--- src/rtl/startup_display_driver.sv ---
// Responder side of the startup display handshake: pattern address counter,
// sequencer timer and the serial loader for the front-panel LED register.
module startup_display_driver #(
    parameter int NPAT   = 16,
    parameter int AW     = 4,
    parameter int DW     = 8,
    parameter int CLKDIV = 4
) (
    input  logic          CLK,
    input  logic          RST_B,
    input  logic          CLEAR,
    input  logic          DISP,
    input  logic          LOAD_PAT,
    input  logic          NXT_ADR,
    input  logic          RST_TMR,
    input  logic [DW-1:0] ROM_DATA,
    output logic [AW-1:0] ROM_ADR,
    output logic [15:0]   TMR,
    output logic          DONE,
    output logic          BUSY,
    output logic          SCLK,
    output logic          SDOUT,
    output logic          LATCH,
    output logic          OE_B
);

    typedef enum logic [1:0] {S_IDLE, S_SHIFT, S_LATCH} state_t;

    localparam int            CW       = (CLKDIV > 1) ? $clog2(CLKDIV) : 1;
    localparam int            BW       = (DW > 1) ? $clog2(DW) : 1;
    localparam logic [CW-1:0] DIV_LD   = CW'(CLKDIV - 1);
    localparam logic [BW-1:0] BIT_LD   = BW'(DW - 1);
    localparam logic [AW-1:0] ADR_LAST = AW'(NPAT - 1);

    state_t        state_q, state_d;
    logic [AW-1:0] adr_q, adr_d;
    logic [15:0]   tmr_q, tmr_d;
    logic          done_q, done_d;
    logic          oe_b_q, oe_b_d;
    logic [DW-1:0] shreg_q, shreg_d;
    logic [BW-1:0] bit_q, bit_d;
    logic [CW-1:0] div_q, div_d;
    logic          sclk_q, sclk_d;
    logic          latch_q, latch_d;
    logic          busy_q, busy_d;

    always_comb begin
        adr_d = adr_q;
        if (CLEAR)
            adr_d = '0;
        else if (NXT_ADR && (adr_q != ADR_LAST))
            adr_d = adr_q + 1'b1;

        tmr_d = tmr_q;
        if (RST_TMR)
            tmr_d = '0;
        else if (tmr_q != 16'hFFFF)
            tmr_d = tmr_q + 16'd1;

        done_d = (adr_q == ADR_LAST);
        oe_b_d = ~(DISP & ~CLEAR);

        state_d = state_q;
        shreg_d = shreg_q;
        bit_d   = bit_q;
        div_d   = div_q;
        sclk_d  = sclk_q;
        latch_d = latch_q;
        busy_d  = busy_q;

        if (CLEAR) begin
            state_d = S_IDLE;
            shreg_d = '0;
            bit_d   = '0;
            div_d   = '0;
            sclk_d  = 1'b0;
            latch_d = 1'b0;
            busy_d  = 1'b0;
        end else begin
            case (state_q)
                S_IDLE: begin
                    if (LOAD_PAT) begin
                        state_d = S_SHIFT;
                        shreg_d = ROM_DATA;
                        bit_d   = BIT_LD;
                        div_d   = DIV_LD;
                        sclk_d  = 1'b0;
                        busy_d  = 1'b1;
                    end
                end
                S_SHIFT: begin
                    if (div_q != '0) begin
                        div_d = div_q - 1'b1;
                    end else if (!sclk_q) begin
                        sclk_d = 1'b1;
                        div_d  = DIV_LD;
                    end else if (bit_q == '0) begin
                        state_d = S_LATCH;
                        sclk_d  = 1'b0;
                        latch_d = 1'b1;
                        div_d   = DIV_LD;
                    end else begin
                        // SDOUT is the shreg MSB, so shifting presents the next bit
                        sclk_d  = 1'b0;
                        shreg_d = {shreg_q[DW-2:0], 1'b0};
                        bit_d   = bit_q - 1'b1;
                        div_d   = DIV_LD;
                    end
                end
                S_LATCH: begin
                    if (div_q != '0) begin
                        div_d = div_q - 1'b1;
                    end else begin
                        state_d = S_IDLE;
                        latch_d = 1'b0;
                        busy_d  = 1'b0;
                        shreg_d = '0;
                    end
                end
                default: state_d = S_IDLE;
            endcase
        end
    end

    always_ff @(posedge CLK) begin
        if (!RST_B) begin
            state_q <= S_IDLE;
            adr_q   <= '0;
            tmr_q   <= '0;
            done_q  <= 1'b0;
            oe_b_q  <= 1'b1;
            shreg_q <= '0;
            bit_q   <= '0;
            div_q   <= '0;
            sclk_q  <= 1'b0;
            latch_q <= 1'b0;
            busy_q  <= 1'b0;
        end else begin
            state_q <= state_d;
            adr_q   <= adr_d;
            tmr_q   <= tmr_d;
            done_q  <= done_d;
            oe_b_q  <= oe_b_d;
            shreg_q <= shreg_d;
            bit_q   <= bit_d;
            div_q   <= div_d;
            sclk_q  <= sclk_d;
            latch_q <= latch_d;
            busy_q  <= busy_d;
        end
    end

    assign ROM_ADR = adr_q;
    assign TMR     = tmr_q;
    assign DONE    = done_q;
    assign BUSY    = busy_q;
    assign SCLK    = sclk_q;
    assign SDOUT   = shreg_q[DW-1];
    assign LATCH   = latch_q;
    assign OE_B    = oe_b_q;

endmodule

--- config.mk ---
export PLATFORM = asap7
export DESIGN_NAME = startup_display_driver
export DESIGN_NICKNAME = d
export VERILOG_FILES = /design/src/rtl/startup_display_driver.sv
export SDC_FILE = /design/constraint.sdc
export NUM_CORES = 1
export LEC_CHECK = 0
export BUFFER_PORTS_ARGS = -buffer_cell BUFx2_ASAP7_75t_R
export CELL_PAD_IN_SITES_DETAIL_PLACEMENT = 0
export CELL_PAD_IN_SITES_GLOBAL_PLACEMENT = 1
export CORE_MARGIN = 1
export CORE_UTILIZATION = 44
export CORNER = WC
export DETAILED_ROUTE_END_ITERATION = 8
export HOLD_SLACK_MARGIN = 10.0
export PLACE_DENSITY_LB_ADDON = 0.08
export SLEW_MARGIN = 20
export SYNTH_ARGS = -nofsm -noshare
export SYNTH_HDL_FRONTEND = slang
export SYNTH_SLANG_ARGS = --single-unit
export TNS_END_PERCENT = 10
--- constraint.sdc ---
# times in ps, capacitances in fF
create_clock -name CLK -period 451 [get_ports CLK]
set_clock_uncertainty 15 [all_clocks]
set_input_delay 22.55 -clock CLK [delete_from_list [all_inputs] [get_ports CLK]]
set_output_delay 22.55 -clock CLK [all_outputs]
set_load 1 [all_outputs]
== Yosys cells after proc, flatten, opt, wreduce, memory -nomap -nowiden ==
Index checks and enable logic that the tools add are counted.

* Add/subtract/negate cells: 4
* Equality and inequality tests: 12
* Multiplexer cells: 32
* Bitwise gates (word level): 4
* Reductions and logical operators: 17

{| class="wikitable"
|+ Operator list
! cell !! count
|-
| 8-bit 2-to-1 mux || 5
|-
| 8-bit one-hot mux with 3 select lines || 1
|-
| 16-bit by 1-bit adder with 16-bit output, second input constant || 1
|-
| 2-bit 2-to-1 mux || 8
|-
| 16-bit inequality test, second input constant || 1
|-
| 5-bit AND reduction || 3
|-
| 2-bit inequality test, second input constant || 7
|-
| 3-bit 2-to-1 mux || 4
|-
| 2-bit one-hot mux with 3 select lines || 2
|-
| 3-bit AND reduction || 3
|-
| 1-bit 2-to-1 mux || 8
|-
| 2-bit nonzero test || 4
|-
| 1-bit one-hot mux with 2 select lines || 3
|-
| 3-bit one-hot mux with 2 select lines || 1
|-
| 6-bit AND reduction || 1
|-
| 4-bit by 1-bit adder with 4-bit output, second input constant || 1
|-
| 4-bit == test, second input constant || 1
|-
| 4-bit inequality test, second input constant || 1
|-
| 2-bit OR reduction || 2
|-
| 3-bit logical NOT || 1
|-
| 1-bit inverter || 3
|-
| 3-bit nonzero test || 1
|-
| 3-bit by 1-bit subtractor with 3-bit output, second input constant || 1
|-
| 2-bit by 1-bit == test with 1-bit output, second input constant || 1
|-
| other kinds (5) || 5
|}

* Register bits after elaboration: 40
* Input port bits: 15
* Output and inout port bits: 26
* Word-level logic and storage cells: 80

== Longest topological paths before layout ==
Gate-level depths: netlist of the first run.

* Depth after elaboration: 5
* Gate-level depth with buffers: 7
* Depth with buffers taken out: 5

== Least setup slack after synthesis of the first run ==
Ideal clock, no wire load.

* Kind: flip-flop to flip-flop
* Start point: register tmr_q[6], in the netlist TMR[6]
* End point: register tmr_q[13], in the netlist TMR[13]
* Setup time: 7.9 ps
* Data arrival time: 384.4 ps
* Data required time: 428.1 ps
* Path slack: 43.6 ps
* Cell stages (with the launch flop): 7
* Path buffers: 1
* Period minus slack after synthesis: 407.4 ps
* Path through: DFFHQNx1 OR4x1 OR3x1 OR2x2 AO21x1 OA211x2 BUFx6f

* Word-level cells in the longest chain between the ends: 1
* Elaborated cells on any way between the ends: 2
* Those cells by class: add/sub: 1; eq/ne: 1

{| class="wikitable"
|+ RTL lines
! item !! RTL line !! RTL
|-
| start: declaration || 37 || <nowiki>logic [15:0] tmr_q, tmr_d;</nowiki>
|-
| start signal: assignment || 141 || <nowiki>tmr_q <= tmr_d;</nowiki>
|-
| 16-bit by 1-bit adder with 16-bit output or 16-bit inequality test (tied branches) || 58, 57 ||
|}

Several ways; a longest one is shown, not always the timed one.
A chain may end at the register's enable or synchronous reset.

== Worst setup path after layout of the first run ==
* Start point: register tmr_q[1], in the netlist TMR[1]
* End point: register tmr_q[11], in the netlist TMR[11]

Same word-level chain as after synthesis.

==> results of run 1 <==
-- how the worst min path moves through the flow --
stage	end	depth (start not counted)	startpoint
detailed placement	OE_B	2	DISP
global placement	OE_B	2	DISP
CTS	OE_B	6	DISP
finish	OE_B	6	DISP
floorplan	OE_B	1	DISP
global route	OE_B	6	DISP
-- flip-flops by register name (all words and copies together), names as in the netlist --
signal	flops
BUSY	1
DONE	1
LATCH	1
OE_B	1
ROM_ADR	4
SCLK	1
TMR	16
bit_q	3
div_q	2
shreg_q	8
state_q	2
-- cell type report --
cell class | count | area [µm²]
Clock inverter | 1 | 0.0729
Fill cell | 403 | 30.7
Tap cell | 60 | 1.75
Multi-Input combinational cell | 151 | 15.3
Clock buffer | 7 | 0.642
Sequential cell | 40 | 11.7
Inverter | 45 | 1.98
Timing Repair Buffer | 71 | 5.19
-- cells in the mapped netlist --
cell type,count
AND2x2,14
AND3x1,13
AND4x1,3
AND5x1,1
AO21x1,19
AO221x1,7
AOI211x1,1
AOI21x1,3
BUFx2,21
BUFx3,1
BUFx6f,2
DFFHQNx1,40
INVx1,44
INVx2,1
NAND2x1,13
NAND3x1,1
NOR2x1,10
NOR3x1,1
OA211x2,18
OA21x2,10
OAI21x1,6
OR2x2,4
OR3x1,16
OR4x1,5
OR5x1,1
XNOR2x2,5
-- critical path, delay by kind of cell (launching register included) --
family	cells	cell delay [ps]
flops	1	102
xor+xnor	1	45
simple gates	4	226
-- through the flow --
step	util [%]	cell area [µm²]	worst slack, ps	hold WS, ps	total power (W)
6_report	54.4	36.6	41.6	24.6	0.000153
2_1_floorplan	-	30.9	43.7	0.812	0.000106
4_1_cts	54.4	36.6	40.1	20.2	0.000154
3_5_place_dp	50.9	34.3	51.9	24.9	0.000109
3_3_place_gp	50.9	34.3	54.5	24.7	0.000109
5_1_grt	54.4	36.6	27.0	18.6	0.000159
-- where the power goes --
group	internal, W	leakage (nW)	switching [W]	total, W
combinational	0.0000117	346	0.00000996	0.0000220
sequential	0.0000846	104	0.00000118	0.0000859
clock	0.0000186	11.0	0.0000262	0.0000448
total	0.000115	461	0.0000373	0.000153
-- layer usage --
| layer | routed length (µm) | share of wire (%) | vias up |
|---|---|---|---|
| M7 | 0 | 0 | - |
| M6 | 0 | 0 | 0 |
| M5 | 25 | 4.8 | 0 |
| M4 | 36 | 6.9 | 33 |
| M3 | 244 | 47 | 104 |
| M2 | 216 | 41 | 1144 |
| M1 | - | - | 968 |
-- logic make-up (layout without fill, tap and decap cells) --
logic type	after synthesis	after routing
buffers and inverters	69	124
flip-flops	40	40
XOR/XNOR	5	5
AO/OA/AOI/OAI	64	64
AND/OR/NAND/NOR	82	82
==> impl_results.md, run 1 <==
* Slowest cell on crit path: DFFHQNx1
* Ranking of synthesized cells by area: DFFHQNx1 (38%), OA211x2 (6.8%), INVx1 (6.2%)
* M3 usage at 12.0%
* Synthesized net count at 275
* Die area at around 110 µm²
* GRT M4 Usage at 2.23%
* Max Clock Freq at 2440 MHz
* Adder-cell area share of the yosys netlist at 0%
* Top-area cell type share of the netlist area at 37.8%
* # setup viols final at 0
* Share of cells above drive strength 1 at between 40% and 50%
* Most used cell along the critical path: OR3x1
* Minimum period implied by the final worst setup slack at 409 ps
* Number of DRC markers in iteration 0 at 74
* CTS Root Cell: BUFx2
* Mapped Cells at 260
* Power per cell area at 4170 nW/µm²
* CP Class: register to register
* Port-buffer cells at 40
* Initial Utilization at between 40% and 50%
* Rows at 30
* Commonest non-fill, non-tap cell in the layout: BUFx2
* Final nets at around 330
* Max FO, Critical Path at 6
* DRC at 0
* Routed vias at 2249
* Ant diodes at 0
* Largest family of logic cells by synthesized area: simple AND/OR/NAND/NOR gates
* Required @ worst endpoint at just under 500 ps
* CP endpoint: TMR[11]
* I/O pin count at 41
* Post-DP HPWL at just under 400 µm
* Endpoint class of the critical path: register
* Worst Tran Pin Value at 99.1 ps
* Htree depth at 2
* Clock Tree Buf Depth at 2
* First-pass DRT Iterations at 4
* Die Wd at a little over 10 µm
* R2r worst-path depth at 5
* Max Slew Vio Count at 0
* Max incr delay on CP at 102 ps
* TritonCTS Buffers at 5
* Ys Warns at 1
* Vias per cell at 6.00
* Critical R2R Launch: TMR[1]
* Hold buffers post-CTS at 22
* GR peak layer: M2
* Area leader, netlist: DFFHQNx1
* Commonest cells after routing, fill and taps aside: BUFx2 (76), INVx1 (44), DFFHQNx1 (40)
* Xor/xnor share of the synthesized area at 2.60%
* Mean post-synth cell area at 0.119 µm²
* Latest clock arrival within the worst-skew pair at 79 ps
* Largest net degree at the start of global routing at 20
* Post-CTS setup buffers at 0
* CP Launch Type: register
* Remaining Overflow, GRT at 0
* Total of cells resized after clock tree synthesis at 0
* WP data arrival at 453 ps
* Slew HR at 69.0%
* GRT Total Usage at 6.28%
* Status: finished clean
* TritonCTS Sinks at 40
* Yosys reg bits at 40
* RSZ-0062 raised after global routing: no
* Setup_tns at 0 ps
* LEAKAGE at 461 nW
* Dpl cells at 345
* Syn Std Cell Area at 30.9 µm²
* Compound-Gate Fraction of Synth Area at 22.8%
* Peak supply drop at between 0.001 and 0.0015 V
* Final critical-path share of the clock period at 90.8%
* Clock Pin Slew Worst Setup and Hold Paths at 57 ps
* WL final at between 500 and 600 µm
* GR Layer Usage M2 at 14.1%
* Crit. Startpoint: TMR[1]
* Final Instance Count excl. Fillers at 375
* CTS tree: done
* First-pass GRT wire length at 908 µm
* Simple-gate share of the synthesized area at 24.3%
* Final Wtd Congestion at 0.520
* Hold WC Path Type: input port to register
* Cells along the critical path: OR3x1 -> OR3x1 -> OR3x1 -> XNOR2x2 -> AND2x2
* Final Hold Viols at 0
* DR WL/cell at 1.39 µm
* R2R Path End: TMR[11]
* Routed Antenna Nets at 0
* Reg2Reg Setup Slack at 42 ps
* Vias in the first global route at 2179
* Max Cap Violations at 0
* Chip Height at a little over 10 µm
* Core footprint at just under 70 µm²
* Synth unique cells at 26
* P&R area growth vs syn at 18.6%
* Register area share after synthesis at 37.8%
(Power assumes the default switching activity.)
==> run 2, diff against run 1 <==
--- a/config.mk
+++ b/config.mk
@@ -13,7 +13,7 @@
 export CORNER = WC
 export DETAILED_ROUTE_END_ITERATION = 8
 export HOLD_SLACK_MARGIN = 10.0
-export PLACE_DENSITY_LB_ADDON = 0.08
+export PLACE_DENSITY = 0.78
 export SLEW_MARGIN = 20
 export SYNTH_ARGS = -nofsm -noshare
 export SYNTH_HDL_FRONTEND = slang
==> run 2 against run 1 <==
  * Combinational power barely moved
  * Count of clock-buffer cells in the layout did not move
  * Utilization rose by 0.54 points
  * Sequential cell count did not move
  * Worst setup slack got worse by 3.9 ps
  * Cell count did not move
  * Critical endpoint is now shreg_q[4]
  * Largest cell class unchanged
  * Highest routed layer unchanged
==> impl_results.md, run 2 (synthesized netlist as in run 1, its figures left out) <==
* Port-buffer cells at 40
* Setup slack after layout at 37.7 ps
* Initial Utilization at 45.8%
* Final Wtd Congestion at about 0.54
* Multi-input gate area at ~15 µm²
* Required @ worst endpoint at 524 ps
* Total of cells resized after clock tree synthesis at 0
* TritonCTS Sinks at 40
* Max FO, Critical Path at 16
* First-pass DRT Iterations at 3
* Chip Height at between 10 and 15 µm
* Slew HR at 67.6%
* Vias in the first global route at 2138
* Post-DP HPWL at between 300 and 400 µm
* GRT Total Usage at 6.26%
* Die Wd at ~10 µm
* Hold WC Path Type: input port to register
* WL final at 559 µm
* Core footprint at 67.4 µm²
* Commonest non-fill, non-tap cell in the layout: BUFx2
* Htree depth at 2
* DR WL/cell at 1.49 µm
* Commonest cells after routing, fill and taps aside: BUFx2 (75), INVx1 (44), DFFHQNx1 (40)
* Final core occ at 54.9%
* WP buf/inv at 1
* LEAKAGE at 470 nW
* Number of DRC markers in iteration 0 at around 100
* Routed vias at 2320
* Die area at 108 µm²
* Max Clock Freq at around 2400 MHz
* Peak supply drop at 0.00145 V
* CTS Root Cell: BUFx2
* Routed Antenna Nets at 0
* Slowest cell on crit path: DFFHQNx1
* Remaining Overflow, GRT at 0
* Endpoint class of the critical path: register
* I/O pin count at 41
* Sequential cell area at roughly 12 µm²
* M4 Wirelength at 41 µm
* CTS tree: done
* Final Hold Viols at 0
* Setup_tns at 0 ps
* Fillers at 361
* DRC at 0
* Rows at 30
* Power per cell area at about 4600 nW/µm²
* Wire length on M2 at 242 µm
* Cells along the critical path: BUFx3 -> NAND3x1 -> OA21x2 -> OR2x2 -> AO221x1 -> OA211x2
* DP Worst Slack at 43.1 ps
* Worst Tran Pin Value at just over 100 ps
* Status: finished clean
* P&R area growth vs syn at 19.8%
* # setup viols final at 0
* Max Cap Violations at 0
* CP Class: register to register
* Share of cells above drive strength 1 at about two fifths
* CP top delay family: compound AO/OA/AOI/OAI gates
* Minimum period implied by the final worst setup slack at 413 ps
* WP data arrival at 487 ps
* Max reg flops at 16
* Max incr delay on CP at 116 ps
* Clock Pin Slew Worst Setup and Hold Paths at 61 ps
* Max Slew Vio Count at 0
* RSZ-0062 raised after global routing: no
* Ant diodes at 0
* Clock Tree Buf Depth at 2
* M3 routed WL at between 200 and 300 µm
* Largest net degree at the start of global routing at 20
* TritonCTS Buffers at 5
* Final critical-path share of the clock period at roughly nine tenths
* Final nets at 329
* First-pass GRT wire length at 897 µm
* Vias per cell at ~6.2
* Latest clock arrival within the worst-skew pair at 83 ps
* CP Launch Type: register
==> run 2: cell count changes in the layout (fill, tap and decap cells not counted) <==
cell,previous run,this run
BUFx2,76,75
BUFx24,0,1
==> run 2: area by class of cell <==
| class | count | area share, % |
|---|---|---|
| Timing Repair Buffer | 71 | 14.0 |
| Sequential cell | 40 | 31.5 |
| Inverter | 45 | 5.36 |
| Clock buffer | 7 | 2.72 |
| Multi-Input combinational cell | 151 | 41.4 |
| Tap cell | 60 | 4.73 |
| Clock inverter | 1 | 0.197 |
==> run 2: final timing paths <==
kind	slack [ps]	cells past startpoint	from	to
worst min-delay path	24	6	CLEAR	bit_q[1]
worst max-delay path	38	6	state_q[0]	shreg_q[4]
worst max register to register	38	6	state_q[0]	shreg_q[4]
worst min register to register	75	1	TMR[15]	TMR[15]
==> run 2: worst min-delay path, delay by kind of cell <==
kind / cells / cell delay, ps
AO/OA/AOI/OAI: 1 / 22
AND/OR/NAND/NOR: 1 / 31
buffers and inverters: 4 / 75
==> run 2: layer usage <==
layer | share of wire, % | vias to the layer above | track usage [%]
M1 | - | 968 | -
M2 | 43 | 1229 | 14.2
M3 | 45 | 98 | 11.3
M4 | 7.3 | 25 | 2.60
M5 | 4.5 | 0 | 2.71
M6 | 0 | 0 | 0
M7 | 0 | - | 0
==> run 2: timing repair <==
item                      4_1_cts  5_1_grt
setup buffers                   0        0
hold buffers                   23        0
hold endpoints to repair       22        0
==> run 2: stage by stage <==
stage / hold WS [ps] / power (W) / std cells / cell area [µm²]
2_1_floorplan: 0.812 / 0.000106 / 260 / 30.9
3_3_place_gp: 25.3 / 0.000109 / 344 / 34.2
3_5_place_dp: 26.3 / 0.000109 / 344 / 34.2
4_1_cts: 20.9 / 0.000172 / 375 / 37.0
5_1_grt: 18.7 / 0.000176 / 375 / 37.0
6_report: 23.7 / 0.000171 / 375 / 37.0
==> run 2: report_power, final <==
part / internal [W] / switching [W]
logic: 0.0000118 / 0.0000101
registers: 0.0000846 / 0.00000124
clock network: 0.0000344 / 0.0000288
